## src/rtl/pwm_capture.sv

```systemverilog
// pwm_capture: measures an asynchronous PWM input.
// The pin is synchronized through three flops. The block reports the high
// time and the full period, rising edge to rising edge, of each complete
// cycle. It also flags a stalled line after TIMEOUT cycles with no edge.
module pwm_capture #(
  parameter int WIDTH   = 16,
  parameter int TIMEOUT = 32767
) (
  input  logic             i_clk,
  input  logic             i_rst_n,
  input  logic             i_pwm,
  output logic [WIDTH-1:0] o_high,
  output logic [WIDTH-1:0] o_period,
  output logic             o_valid,
  output logic             o_timeout,
  output logic             o_level
);

  typedef enum logic [1:0] {
    IDLE,
    HIGH,
    LOW
  } state_t;

  localparam logic [WIDTH-1:0] CNT_MAX   = '1;
  localparam logic [WIDTH-1:0] QUIET_MAX = WIDTH'(TIMEOUT);
  localparam logic [WIDTH-1:0] QUIET_PRE = WIDTH'(TIMEOUT - 1);
  localparam logic [WIDTH-1:0] ONE       = WIDTH'(1);

  state_t           state;
  logic             s1;
  logic             s2;
  logic             s3;
  logic             rise;
  logic             fall;
  logic             any_edge;
  logic             stall;
  logic [WIDTH-1:0] cnt;
  logic [WIDTH-1:0] cnt_inc;
  logic [WIDTH-1:0] quiet;
  logic [WIDTH-1:0] r_high;

  // The third flop exists only to give edge detection a previous value.
  assign rise     = s2 & ~s3;
  assign fall     = ~s2 & s3;
  assign any_edge = rise | fall;
  assign o_level  = s2;

  // The period counter holds at its maximum instead of wrapping.
  assign cnt_inc = (cnt == CNT_MAX) ? cnt : cnt + ONE;

  // A stall is declared on the cycle quiet reaches TIMEOUT. An edge in
  // that same cycle clears quiet instead, so the edge wins.
  assign stall = ~any_edge & (quiet == QUIET_PRE);

  // Synchronizer chain. It resets high so a pin already high at reset
  // does not look like a rising edge.
  always_ff @(posedge i_clk) begin
    if (!i_rst_n) begin
      s1 <= 1'b1;
      s2 <= 1'b1;
      s3 <= 1'b1;
    end else begin
      s1 <= i_pwm;
      s2 <= s1;
      s3 <= s2;
    end
  end

  // Count cycles since the last edge of either polarity, saturating at TIMEOUT.
  always_ff @(posedge i_clk) begin
    if (!i_rst_n) begin
      quiet <= '0;
    end else if (any_edge) begin
      quiet <= '0;
    end else if (quiet != QUIET_MAX) begin
      quiet <= quiet + ONE;
    end
  end

  // Measurement FSM. The first rise only arms it, and each later rise
  // publishes the cycle that just ended.
  always_ff @(posedge i_clk) begin
    if (!i_rst_n) begin
      state     <= IDLE;
      cnt       <= '0;
      r_high    <= '0;
      o_high    <= '0;
      o_period  <= '0;
      o_valid   <= 1'b0;
      o_timeout <= 1'b0;
    end else begin
      o_valid <= 1'b0;
      case (state)
        IDLE: begin
          if (rise) begin
            cnt   <= ONE;
            state <= HIGH;
          end else if (stall) begin
            o_timeout <= 1'b1;
          end
        end

        HIGH: begin
          if (fall) begin
            r_high <= cnt;
            cnt    <= cnt_inc;
            state  <= LOW;
          end else if (stall) begin
            o_valid   <= 1'b1;
            o_high    <= '0;
            o_period  <= '0;
            o_timeout <= 1'b1;
            cnt       <= '0;
            state     <= IDLE;
          end else begin
            cnt <= cnt_inc;
          end
        end

        LOW: begin
          if (rise) begin
            o_period  <= cnt;
            o_high    <= r_high;
            o_valid   <= 1'b1;
            o_timeout <= 1'b0;
            cnt       <= ONE;
            state     <= HIGH;
          end else if (stall) begin
            o_valid   <= 1'b1;
            o_high    <= '0;
            o_period  <= '0;
            o_timeout <= 1'b1;
            cnt       <= '0;
            state     <= IDLE;
          end else begin
            cnt <= cnt_inc;
          end
        end

        default: begin
          state <= IDLE;
        end
      endcase
    end
  end

endmodule

```

## config.mk

```make
export PLATFORM = asap7
export DESIGN_NAME = pwm_capture
export DESIGN_NICKNAME = d
export VERILOG_FILES = /design/src/rtl/pwm_capture.sv
export SDC_FILE = /design/constraint.sdc
export NUM_CORES = 1
export LEC_CHECK = 0
export BUFFER_PORTS_ARGS = -buffer_cell BUFx2_ASAP7_75t_R
export CORE_AREA = 0.8 0.8 10.7 10.9
export CORNER = WC
export CTS_CLUSTER_DIAMETER = 5
export CTS_CLUSTER_SIZE = 28
export DETAILED_ROUTE_END_ITERATION = 7
export DIE_AREA = 0 0 11.5 11.7
export PLACE_DENSITY = 0.84
export SLEW_MARGIN = 10
export SYNTH_ARGS = -nofsm -noshare
export SYNTH_HDL_FRONTEND = slang
export SYNTH_SLANG_ARGS = --single-unit
export TNS_END_PERCENT = 1
```

## constraint.sdc

```tcl
# times in ps, capacitances in fF
create_clock -name i_clk -period 910 [get_ports i_clk]
set_clock_uncertainty 20 [all_clocks]
set_input_delay 45.5 -clock i_clk [delete_from_list [all_inputs] [get_ports i_clk]]
set_output_delay 45.5 -clock i_clk [all_outputs]
set_load 0.5 [all_outputs]
```

# Word level (Yosys, flattened, before mapping)
# Index checks and enable logic that the tools add are counted.
[word_totals] out_inout_bits=35 ff_bits=87 elab_cells=65 input_bits=3
[classes] mux=28 addsub=2 reduce_logical=8 n_bitwise=8 eq_ne=8
[ops] cell="16-bit two-way mux" n=11
[ops] cell="16-bit one-hot mux with 2 select lines" n=2
[ops] cell="16-bit one-hot mux with 3 select lines" n=1
[ops] cell="16-bit by 1-bit adder with 16-bit output (second input constant)" n=2
[ops] cell="16-bit by 15-bit == test with 1-bit output (second input constant)" n=1
[ops] cell="16-bit == test (second input constant)" n=1
[ops] cell="16-bit by 15-bit != test with 1-bit output (second input constant)" n=1
[ops] cell="2-bit two-way mux" n=4
[ops] cell="1-bit two-way mux" n=7
[ops] cell="2-bit != test (second input constant)" n=3
[ops] cell="2-bit one-hot mux with 3 select lines" n=1
[ops] cell="2-bit AND reduction" n=3
[ops] cell="1-bit inverter" n=4
[ops] cell="1-bit AND" n=3
[ops] cell="1-bit one-hot mux with 3 select lines" n=1
[ops] cell="3-bit AND reduction" n=1
[ops] cell="3-bit nonzero test" n=1
[ops] cell="2-bit by 1-bit == test with 1-bit output (second input constant)" n=1
[ops] cell="2-bit == test (second input constant)" n=1
[ops] cell="2-bit logical NOT" n=1
[ops] cell="1-bit one-hot mux with 2 select lines" n=1
[ops] cell="2-bit nonzero test" n=1
[ops] cell="2-bit OR reduction" n=1
[ops] cell="1-bit OR" n=1

# Logic depth before layout (Yosys ltp)
# Gate-level depths: netlist (run 1).
[logic_depth] word_depth=8 mapped_depth=8 depth_no_buf=5

# Least setup slack after synthesis (run 1)
# Ideal clock, no wire load.
[synth_timing] kind="register to register" from="register quiet[4]" to="register o_high[0]" synth_period_minus_slack_ps=501.6 stages_incl_launch_ff=8 n_path_buf=2 arrival_time_ps=470.8 required_time_ps=879.1 slack_ps=408.4 setup_ps=10.9 path_cell_list="DFFHQNx1 > BUFx6f > OR4x2 > OR5x1 > OA21x2 > OAI21x1 > BUFx12f > OAI22x1"
[synth_via] elab_chain_cells=5 word_cells_on_any_way=6 cone_classes="eq/ne (1); mux (4); bitwise (1)"
[synth_lines] item="start, declared" line="40" rtl="logic [WIDTH-1:0] quiet;"
[synth_lines] item="start signal, assigned" line="77" rtl="quiet <= quiet + ONE;"
[synth_lines] item="16-bit by 15-bit == test with 1-bit output (*)" line="54" rtl="assign stall = ~any_edge & (quiet == QUIET_PRE);"
[synth_lines] item="1-bit AND (*)" line="54"
[synth_lines] item="16-bit two-way mux (*)"
[synth_lines] item="16-bit two-way mux, on equally long branches"
[synth_lines] item="16-bit one-hot mux with 2 select lines (*)"
[synth_lines] item="end signal, assigned" line="124" rtl="o_high <= r_high;"
[synth_lines] item="end, declared" line="12" rtl="output logic [WIDTH-1:0] o_high,"
# Mark *: on every way between the ends. The rest lies on a longest branch, timed or not. The select of a mux whose other input is x is not followed.
# A chain may end at the register's enable or synchronous reset.

# Final worst setup path (run 1)
[layout_timing] from="register state[0]" to="register o_high[0]"
[layout_via] elab_chain_cells=3 word_cells_on_any_way=6 cone_classes="eq/ne (3); mux (1); reduce/logical (2)"
[layout_lines] item="start, declared" line="30" rtl="state_t state;"
[layout_lines] item="start signal, assigned" line="85" rtl="state <= IDLE;"
[layout_lines] item="start signal, assigned" line="98" rtl="state <= HIGH;"
[layout_lines] item="start signal, assigned" line="108" rtl="state <= LOW;"
[layout_lines] item="2-bit by 1-bit == test with 1-bit output or 2-bit == test (tied branches)" line="94" rtl="case (state)"
[layout_lines] item="2-bit != test (no line) or 2-bit nonzero test (tied branches)"
[layout_lines] item="2-bit AND reduction (no line)"
# Several ways; a longest one is shown, not always the timed one.

==> results of run 1 <==
[cells in the mapped netlist]
master / instances
AND2x2: 9
AND3x1: 16
AND4x1: 3
AO211x2: 1
AO21x1: 7
AO221x1: 1
AO31x2: 1
AO32x1: 2
AOI211x1: 1
AOI21x1: 3
AOI221x1: 1
BUFx12f: 3
BUFx2: 37
BUFx4: 1
BUFx5: 1
BUFx6f: 2
BUFx8: 2
DFFHQNx1: 87
INVx1: 68
INVx2: 1
NAND2x1: 30
NOR2x1: 8
NOR3x1: 2
OA211x2: 25
OA21x2: 7
OA31x2: 2
OAI21x1: 8
OAI22x1: 32
OR2x2: 5
OR2x4: 2
OR3x1: 12
OR4x1: 17
OR4x2: 2
OR5x1: 3
OR5x2: 1
XNOR2x2: 8
XOR2x2: 2
[registers in the layout, indices dropped and copies added (netlist names)]
signal     cells
s1             1
o_period      16
r_high        16
cnt           16
s3             1
o_valid        1
o_level        1
state          2
quiet         16
o_timeout      1
o_high        16
[repair_timing]
item                      in CTS  in global routing
hold buffers                   5                  0
hold endpoints to repair       8                  0
resized for setup              0                  0
[worst min path at each step]
stage	slack (ps)	cells after the start	start	to
final	8	3	i_rst_n	state[1]
after global routing	3	3	i_rst_n	state[1]
after CTS	5	3	i_rst_n	state[1]
after detailed placement	48	1	s1	o_level
after global placement	48	1	s1	o_level
after floorplan	42	1	i_pwm	s1
[through the flow]
step / hold WS [ps] / instances / utilization
CTS: 4.543 / 503 / 0.6004
floorplan: 41.86 / 413 / -
detailed placement: 48.05 / 482 / 0.5806
global route: 3.412 / 503 / 0.6004
finish: 7.708 / 503 / 0.6004
global placement: 47.90 / 482 / 0.5806
[cell families (layout without fill, tap and decap cells)]
family / after synthesis / in the layout / synth area share
simple gates: 110 / 110 / 0.1824
buf+inv: 115 / 131 / 0.1305
xor+xnor: 10 / 10 / 0.02838
flops: 87 / 87 / 0.4489
compound gates: 91 / 91 / 0.2098
[power groups by stage]
stage	combinational [mW]	clock (mW)	sequential (mW)
floorplan	0.00652	0	0.0938
global placement	0.00570	0	0.0941
detailed placement	0.00574	0	0.0941
CTS	0.00603	0.0469	0.0904
global route	0.00634	0.0499	0.0905
finish	0.00605	0.0467	0.0904
[layer usage]
metal | GRT usage | wire length [um] | part of all wire | up-vias
M2 | 0.1772 | 338 | 0.42 | 1800
M4 | 0.02412 | 63 | 0.078 | 26
M1 | - | - | - | 1396
M5 | 0.02532 | 20 | 0.025 | 0
M3 | 0.1451 | 389 | 0.48 | 144
M7 | 0 | 0 | 0 | -
M6 | 0 | 0 | 0 | 0
[critical path: cells and delay by family, from the launching register on]
| family | cells | cell delay, ps |
|---|---|---|
| compound gates | 1 | 34 |
| buf+inv | 2 | 163 |
| flops | 1 | 141 |
| simple gates | 2 | 175 |
[cell type report]
class,instances,area share
multi-input cells,211,0.4010
clock buffers,10,0.01304
repair buffers,46,0.05658
inverters,69,0.05117
clock inverters,6,0.01378
flip-flops and latches,87,0.4280
well taps,74,0.03641
==> impl_metrics.csv, run 1 <==
group,metric,value,unit
power_and_ir_drop,power.switching,37.51,uW
power_and_ir_drop,power-per-cell-area,2414,nW/um^2
timing,setup_viol,0,
clocking,clock-root-buffer,"BUFx2",
routing,detailroute.via_count,3366,
clocking,clk_path_buf_depth,2,
critical_path,critical_path.startpoint,"state[0]",
critical_path,cp_data_required_time,966,ps
job,drv_cap,0,
critical_path,critical-path-slowest-cell,"DFFHQNx1",
critical_path,r2r_end,"o_high[0]",
global_routing,grtUsageTotal,0.07568,
critical_path,setup.worst_path.start_class,"register",
floorplan,initial_core_util,0.5724,
clocking,numClockSinks,87,
placement,placement.cell_area,57.31,sq um
critical_path,worst-r2r-setup-slack,338,ps
critical_path,worstPathArrival,627,ps
routing,drt-pass1-iter-count,4,
global_routing,grt_max_degree,34,
timing,worst_slack,338.5,ps
power_and_ir_drop,power_report.internal_total,104.8,uW
placement,hpwlAfterDp,586.3,um
clocking,cts-buffers-inserted,9,
power_and_ir_drop,vdd_ir_drop_max,0.9869,mV
routing,drt.antenna.violating_nets,0,
placement,gpl.final_weighted_congestion,0.5509,
outcome,status,"completed",
logic_synthesis,netlist_area,56.51,sq um
clocking,postCtsSetupRepairBufs,0,
layout,syn_to_final_growth,4.876,%
layout,layout_commonest_cell,"DFFHQNx1",
routing,drtIter0Drc,86,
layout,stdcell_area,59.27,sq um
clocking,tritoncts_clock_tree,"done",
floorplan,die_width,11.50,um
timing,drv_slew,0,
power_and_ir_drop,power_frac_seq,0.632,
timing,final.period_utilization,0.6281,
clocking,cts-htree-levels,3,
timing,finalSetupTns,0,ps
critical_path,regToRegStartpoint,"state[0]",
critical_path,critical_path.cell_chain,"INVx1 -> OR3x1 -> OR3x1 -> BUFx2 -> OAI22x1",
logic_synthesis,yosys-top-cells-area,"DFFHQNx1 45%, OAI22x1 8.3%, INVx1 5.3%",
clocking,worst_setup_hold_path_clk_slew,73,ps
global_routing,wire_length_of_the_first_global_routing_pass,1368,um
worst_hold_path,min-delay-path-class,"input port to register",
timing,post-route-min-period,571.5,ps
layout,final_layout_size_suffix_gt1_frac,0.2984,
layout,count_of_filler_cells_inserted_in_the_layout,492,
timing,max-slew-margin-rel,0.3238,
floorplan,floorplan.core_area,98.72,sq um
layout,fin_nets,427,
critical_path,path_class,"register to register",
critical_path,r2r_cells,5,
power_and_ir_drop,power.share.clock,0.326,
logic_synthesis,post_synth_num_cell_types,37,
logic_synthesis,synthDominantCellAreaShare,0.4489,
power_and_ir_drop,power.share.switching,0.2622,
layout,multi_input_comb_area,23.77,sq um
timing,tightest_slew,216.4,ps
logic_synthesis,netlist.top_cell.by_area,"DFFHQNx1",
floorplan,chipHeight,11.70,um
timing,hold_viol_final,0,
floorplan,row_count,37,
layout,final-seq-area,25.37,sq um
timing,fmax,1.750,GHz
power_and_ir_drop,share_comb_of_total_power,0.042,
clocking,clkLatencyLatePin,104,ps
logic_synthesis,synth_cells,413,
power_and_ir_drop,total_power,143.1,uW
routing,drt-total-wl,811,um
critical_path,crit_path_frequent_cell,"OR3x1",
routing,post_drt_wl_per_cell,1.612,um
routing,route.detailed.drc,0,
logic_synthesis,syn-num-nets,416,
global_routing,globalRoute.totalOverflow,0,
logic_synthesis,sequential_element_share_of_the_synthesized_area,0.4489,
global_routing,via_count_of_the_first_global_routing_pass,3108,
routing,vias_per_cell,6.692,
critical_path,critPathCapture,"o_high[0]",
placement,port-buffer-count,37,
floorplan,floorplan_die_area,134.6,sq um
power_and_ir_drop,static_power_due_to_leakage,749.6,nW
timing,rsz_0062_raised_after_global_routing,"no",
floorplan,boundaryPins,38,
logic_synthesis,post_synth.cell_area_avg,0.1368,sq um
critical_path,highest_net_fanout_along_the_worst_path,20,
logic_synthesis,yosys_register_bits,87,
layout,final_cell_mix,"87 x DFFHQNx1, 68 x INVx1, 55 x BUFx2",
critical_path,cp_slowest_stage_delay,141,ps
critical_path,crit_path_end_kind,"register",
placement,pre_cts_slack,355.8,ps
logic_synthesis,synth.yosys.warnings,1,
layout,antenna_cells,0,
Note: power is estimated with default switching activity, not from simulation.
==> run 2: changes to the inputs <==
--- a/config.mk
+++ b/config.mk
@@ -5,14 +5,15 @@
 export SDC_FILE = /design/constraint.sdc
 export NUM_CORES = 1
 export LEC_CHECK = 0
+export ABC_AREA = 1
 export BUFFER_PORTS_ARGS = -buffer_cell BUFx2_ASAP7_75t_R
-export CORE_AREA = 0.8 0.8 10.7 10.9
+export CORE_AREA = 0.8 0.8 12 12.2
 export CORNER = WC
 export CTS_CLUSTER_DIAMETER = 5
 export CTS_CLUSTER_SIZE = 28
 export DETAILED_ROUTE_END_ITERATION = 7
-export DIE_AREA = 0 0 11.5 11.7
-export PLACE_DENSITY = 0.84
+export DIE_AREA = 0 0 12.8 13
+export PLACE_DENSITY = 0.82
 export SLEW_MARGIN = 10
 export SYNTH_ARGS = -nofsm -noshare
 export SYNTH_HDL_FRONTEND = slang
==> constraint.sdc (replaced) <==
# times in ps, capacitances in fF
create_clock -name i_clk -period 460 [get_ports i_clk]
set_clock_uncertainty 20 [all_clocks]
set_input_delay 23 -clock i_clk [delete_from_list [all_inputs] [get_ports i_clk]]
set_output_delay 23 -clock i_clk [all_outputs]
set_load 0.5 [all_outputs]
==> run 2 against run 1 <==
Net effect:
- non-clock buffer count is 19 higher
- wire length rose by 28%
- global-route usage increased by 0.60 points
- total power grew 120%
- die area up 24%
- maximum frequency grew 31%
- worst setup slack worse by 320 ps
- critical endpoint is now o_period[5]
==> impl_metrics.csv, run 2 <==
group,metric,value,unit
floorplan,initial_core_util,0.5309,
floorplan,row_count,42,
logic_synthesis,post_synth.cell_area_avg,0.1239,sq um
critical_path,worst-r2r-setup-slack,22,ps
logic_synthesis,synth_comb_area_leader,"simple AND/OR/NAND/NOR gates",
routing,post_drt_wl_per_cell,1.545,um
clocking,clock-root-buffer,"BUFx4",
global_routing,gr-usage-m3,0.1575,
outcome,status,"completed",
logic_synthesis,post_synth_num_cell_types,26,
clocking,postCtsSetupRepairBufs,0,
timing,tightest_slew,175.4,ps
critical_path,crit_path_end_kind,"register",
layout,syn_to_final_growth,9.619,%
critical_path,highest_net_fanout_along_the_worst_path,25,
global_routing,grt-busiest-layer,"M2",
worst_hold_path,min-delay-path-class,"input port to register",
logic_synthesis,netlist.top_cell.by_area,"DFFHQNx1",
clocking,clkLatencyLatePin,94,ps
worst_hold_path,hold_end,"o_level",
timing,drv_slew,0,
critical_path,setup.worst_path.start_class,"register",
clocking,cts-buffers-inserted,9,
global_routing,grt_max_degree,42,
logic_synthesis,main_synth_ff_type,"DFFHQNx1",
floorplan,floorplan.core_area,126.8,sq um
timing,max-slew-margin-rel,0.4517,
critical_path,path_class,"register to register",
placement,hpwlAfterDp,790.5,um
routing,vias_per_cell,6.263,
logic_synthesis,yosys-top-cells-area,"DFFHQNx1 38%, NAND2x1 11%, AOI21x1 9.7%",
placement,placement.cell_area,71.47,sq um
logic_synthesis,sequential_element_share_of_the_synthesized_area,0.3769,
layout,final_layout_size_suffix_gt1_frac,0.2543,
logic_synthesis,syn-num-nets,546,
logic_synthesis,netlist_area,67.30,sq um
routing,m3_length,495,um
critical_path,regToRegStartpoint,"o_level",
floorplan,floorplan_die_area,166.4,sq um
logic_synthesis,synth_top_cells_by_count,"93 x INVx1, 87 x DFFHQNx1, 85 x NAND2x1",
timing,rsz_0062_raised_after_global_routing,"no",
job,drv_cap,0,
power_and_ir_drop,vdd_ir_drop_max,2.819,mV
critical_path,worstPathArrival,488,ps
clocking,numClockSinks,87,
clocking,clk_path_buf_depth,2,
routing,m4WireLength,84,um
placement,gpl.final_weighted_congestion,0.5583,
logic_synthesis,synth_async_sr_flop_share,0,
floorplan,boundaryPins,38,
global_routing,groute.layer.m4.usage,0.02068,
global_routing,grtUsageTotal,0.08168,
routing,drt-pass1-iter-count,2,
power_and_ir_drop,static_power_due_to_leakage,918.0,nW
timing,finalSetupTns,0,ps
power_and_ir_drop,total_power,316.0,uW
logic_synthesis,synth_simple_gate_area_frac,0.2483,
logic_synthesis,synth.yosys.warnings,1,
logic_synthesis,synth_compound_gate_area_share,0.2424,
timing,post-route-min-period,437.8,ps
critical_path,cp_data_required_time,510,ps
timing,hold_viol_final,0,
logic_synthesis,post_synth_xor_area_fraction,0.02383,
global_routing,grt_use_m2,0.1932,
global_routing,globalRoute.totalOverflow,0,
routing,drt.antenna.violating_nets,0,
routing,route.detailed.drc,0,
layout,layout_commonest_cell,"INVx1",
floorplan,die_width,12.80,um
clocking,worst_setup_hold_path_clk_slew,39,ps
layout,utilization,0.5820,
layout,fin_nets,584,
power_and_ir_drop,power-per-cell-area,4283,nW/um^2
layout,antenna_cells,0,
floorplan,chipHeight,13,um
logic_synthesis,yosys_register_bits,87,
timing,final.period_utilization,0.9517,
logic_synthesis,synth_cells,543,
critical_path,r2r_cells,8,
routing,wl_m2,427,um
timing,setup_viol,0,
routing,drt-total-wl,1035,um
layout,stdcell_area,73.77,sq um
clocking,tritoncts_clock_tree,"done",
layout,final_cell_mix,"92 x INVx1, 87 x DFFHQNx1, 85 x NAND2x1",
worst_hold_path,hold_start,"i_rst_n",
global_routing,wire_length_of_the_first_global_routing_pass,1776,um
worst_hold_path,worstHoldPathCells,4,
clocking,cts-htree-levels,3,
routing,drtIter0Drc,83,
logic_synthesis,synth_fa_ha_area_frac,0,
critical_path,r2r_end,"o_period[5]",
routing,detailroute.via_count,4196,
logic_synthesis,synth.most_common_cell,"INVx1",
placement,port-buffer-count,37,
logic_synthesis,synthDominantCellAreaShare,0.3769,
timing,fmax,2.284,GHz
global_routing,via_count_of_the_first_global_routing_pass,3958,
## run 2: cell count changes in the layout (fill, tap and decap cells not counted), moves of 9 or more
cell | previous run | this run
OA211x2 | 25 | 16
INVx1 | 68 | 92
OR4x1 | 17 | 0
AOI21x1 | 3 | 56
NAND2x1 | 30 | 85
OAI22x1 | 32 | 0
OAI21x1 | 8 | 45
OR3x1 | 12 | 2
BUFx4 | 0 | 9
NOR2x1 | 8 | 40
## run 2: worst max-delay path by stage
stage,from,to,depth (start not counted)
final,o_level,o_period[5],8
after global routing,cnt[4],cnt[6],8
after CTS,o_level,cnt[2],7
after detailed placement,o_level,cnt[2],7
after global placement,o_level,cnt[2],7
after floorplan,cnt[14],cnt[6],8
## run 2: logic make-up (layout without fill, tap and decap cells)
logic type,after synthesis,after routing
AO/OA/AOI/OAI,144,144
flip-flops,87,87
buffers and inverters,134,177
XOR/XNOR,10,10
AND/OR/NAND/NOR,168,168
## run 2: power by group
| part | switching, mW | internal [mW] | leakage (nW) |
|---|---|---|---|
| logic | 0.0124 | 0.00575 | 661 |
| clock network | 0.0601 | 0.0590 | 35.7 |
| registers | 0.00114 | 0.177 | 221 |
## run 2: layout make-up
class / count / area [sq um]
tap: 84 / 2.449
clock buffer: 13 / 1.750
inverter: 96 / 4.301
timing repair buffer: 65 / 5.030
clock inverter: 3 / 0.2479
sequential: 87 / 25.37
fill: 633 / 52.98
multi-input combinational: 322 / 34.63
## run 2: critical path, stage by stage, from the launching register on
cell      delay [ps]
DFFHQNx1         100
BUFx2             44
NAND2x1           27
NAND2x2           34
NOR3x2            31
AOI21x1           26
BUFx5             63
OAI21x1           30
AOI21x1           21
## run 2: stage by stage
step           worst slack (ps)  hold WS, ps  instances
6_report                  22.23        14.43        670
5_1_grt                   2.671        13.90        670
4_1_cts                   8.545        13.76        670
3_5_place_dp              12.77        47.23        650
3_3_place_gp              26.43        46.98        650
2_1_floorplan             28.07        19.98        543
## run 2: what timing repair did
item,4_1_cts,5_1_grt
hold endpoints to repair,5,0
gates resized for setup,0,1
setup endpoints to repair,0,2
hold buffers,4,0
## run 2: per-layer routing
metal,vias up,share of wire
M1,1756,-
M2,2247,0.41
M3,162,0.48
M4,31,0.081
M5,0,0.027
M6,0,0
M7,-,0
==> run 3: changes to the inputs <==
--- a/config.mk
+++ b/config.mk
@@ -13,6 +13,7 @@
 export CTS_CLUSTER_SIZE = 28
 export DETAILED_ROUTE_END_ITERATION = 7
 export DIE_AREA = 0 0 12.8 13
+export MAX_ROUTING_LAYER = M5
 export PLACE_DENSITY = 0.82
 export SLEW_MARGIN = 10
 export SYNTH_ARGS = -nofsm -noshare
==> run 3 against run 2 <==
Net effect:
- register-to-register slack worse by 3 ps
- first-iteration DRC count up 52%
- sequential cell count is the same
- maximum frequency fell by 0.61%
- final cell count shrank 0.15%
- via count hardly changed
- critical path depth fell by 2
- critical path type unchanged
- largest cell class unchanged
- largest power group unchanged
==> impl_metrics.csv, run 3 (synthesis gave the netlist of run 2 again) <==
group,metric,value,unit
timing,tightest_slew,185.7,ps
global_routing,grt_max_degree,42,
power_and_ir_drop,vdd_ir_drop_max,2.865,mV
timing,max-slew-margin-rel,0.4198,
power_and_ir_drop,power_frac_seq,0.554,
clocking,clkLatencyLatePin,95,ps
timing,setup_viol,0,
power_and_ir_drop,power.switching,73.93,uW
placement,port-buffer-count,37,
clocking,cts-buffers-inserted,9,
critical_path,highest_net_fanout_along_the_worst_path,9,
job,drv_cap,0,
power_and_ir_drop,power_report.internal_total,246.7,uW
routing,m3_length,513,um
floorplan,floorplan_die_area,166.4,sq um
critical_path,critical-path-slowest-cell,"DFFHQNx1",
timing,hold_viol_final,0,
placement,hpwlAfterDp,797.8,um
layout,count_of_filler_cells_inserted_in_the_layout,638,
layout,antenna_cells,0,
floorplan,boundaryPins,38,
timing,drv_slew,0,
critical_path,setup.worst_path.start_class,"register",
critical_path,critical_path.cell_chain,"NAND2x2 -> NOR2x1 -> NOR2x1 -> BUFx3 -> NOR3x1 -> NOR3x1",
routing,drt-total-wl,1054,um
floorplan,initial_core_util,0.5309,
global_routing,via_count_of_the_first_global_routing_pass,4052,
global_routing,wire_length_of_the_first_global_routing_pass,1814,um
clocking,tritoncts_clock_tree,"done",
layout,final_layout_size_suffix_gt1_frac,0.2530,
layout,final_cell_mix,"92 x INVx1, 87 x DFFHQNx1, 85 x NAND2x1",
floorplan,floorplan.core_area,126.8,sq um
timing,rsz_0062_raised_after_global_routing,"no",
power_and_ir_drop,power.share.clock,0.388,
clocking,numClockSinks,87,
routing,route.detailed.drc,0,
layout,syn_to_final_growth,9.792,%
power_and_ir_drop,power-per-cell-area,4351,nW/um^2
routing,drt.antenna.violating_nets,0,
layout,multi_input_comb_area,34.63,sq um
power_and_ir_drop,share_comb_of_total_power,0.058,
clocking,clk_path_buf_depth,2,
outcome,status,"completed",
routing,m4WireLength,80,um
timing,worst_slack,19.56,ps
placement,pre_cts_slack,10.71,ps
layout,layout_commonest_cell,"INVx1",
placement,gpl.final_weighted_congestion,0.6345,
global_routing,globalRoute.totalOverflow,0,
power_and_ir_drop,power.share.switching,0.2299,
critical_path,path_class,"register to register",
global_routing,grtUsageTotal,0.1092,
critical_path,crit_path_end_kind,"register",
timing,post-route-min-period,440.4,ps
routing,vias_per_cell,6.274,
routing,post_drt_wl_per_cell,1.575,um
power_and_ir_drop,static_power_due_to_leakage,922.4,nW
routing,wl_m2,433,um
worst_hold_path,min-delay-path-class,"input port to register",
timing,final.period_utilization,0.9575,
floorplan,chipHeight,13,um
routing,detailroute.via_count,4197,
clocking,clock-root-buffer,"BUFx4",
routing,drtIter0Drc,126,
clocking,postCtsSetupRepairBufs,0,
layout,fin_nets,584,
critical_path,worstPathArrival,493,ps
critical_path,cp_data_required_time,512,ps
floorplan,row_count,42,
floorplan,die_width,12.80,um
critical_path,cp_slowest_stage_delay,107,ps
layout,final-seq-area,25.37,sq um
clocking,cts-htree-levels,3,
clocking,worst_setup_hold_path_clk_slew,40,ps
timing,fmax,2.270,GHz
timing,finalSetupTns,0,ps
routing,drt-pass1-iter-count,3,
run 3: changes by cell type in the layout (fill, tap and decap cells not counted), sizes merged:
cell | previous run | this run
INV | 99 | 98
run 3: path summary, 6_finish.rpt:
kind / from / end / cells past startpoint / slack [ps]
max: s3 / cnt[2] / 6 / 20
min: i_rst_n / o_level / 4 / 12
max reg2reg: s3 / cnt[2] / 6 / 20
min reg2reg: s1 / o_level / 1 / 52
run 3: area by class of cell:
cell class / instances / area share
clock buffers: 13 / 0.02545
repair buffers: 65 / 0.06847
well taps: 84 / 0.03315
flip-flops and latches: 87 / 0.3433
multi-input cells: 322 / 0.4686
clock inverters: 2 / 0.002762
inverters: 96 / 0.05821
run 3: power groups by stage:
stage | logic [mW] | registers (mW) | clock network, mW
detailed placement | 0.0183 | 0.186 | 0
CTS | 0.0188 | 0.178 | 0.125
global placement | 0.0180 | 0.186 | 0
global route | 0.0198 | 0.178 | 0.131
floorplan | 0.0164 | 0.186 | 0
finish | 0.0188 | 0.178 | 0.125
run 3: stage by stage:
step           instance area, sq um  total power, mW  utilization  hold WS [ps]  cells
6_report                      73.89           0.3215       0.5829         11.65    669
5_1_grt                       73.89           0.3285       0.5829         14.24    669
4_1_cts                       73.85           0.3224       0.5826         12.16    669
3_5_place_dp                  71.47           0.2040       0.5638         47.40    650
3_3_place_gp                  71.47           0.2037       0.5638         47.00    650
2_1_floorplan                 67.30           0.2022            -         19.98    543
run 3: timing repair:
action                                  in CTS  in global routing
hold endpoints to repair                     9                  0
hold buffers                                 4                  0
endpoints found under the setup margin       0                  4
resized for setup                            0                  2
run 3: metal layers:
layer / vias up / part of all wire / GRT usage
M1: 1754 / - / -
M2: 2252 / 0.41 / 0.1910
M3: 160 / 0.49 / 0.1673
M4: 31 / 0.076 / 0.02477
M5: 0 / 0.025 / 0.02615
M6: 0 / 0 / -
M7: - / 0 / -
run 3: critical path, delay by kind of cell, from the launching register on:
family | cells | cell delay, ps
DFF | 1 | 107
and+or+nand+nor | 5 | 220
buffers and inverters | 1 | 67
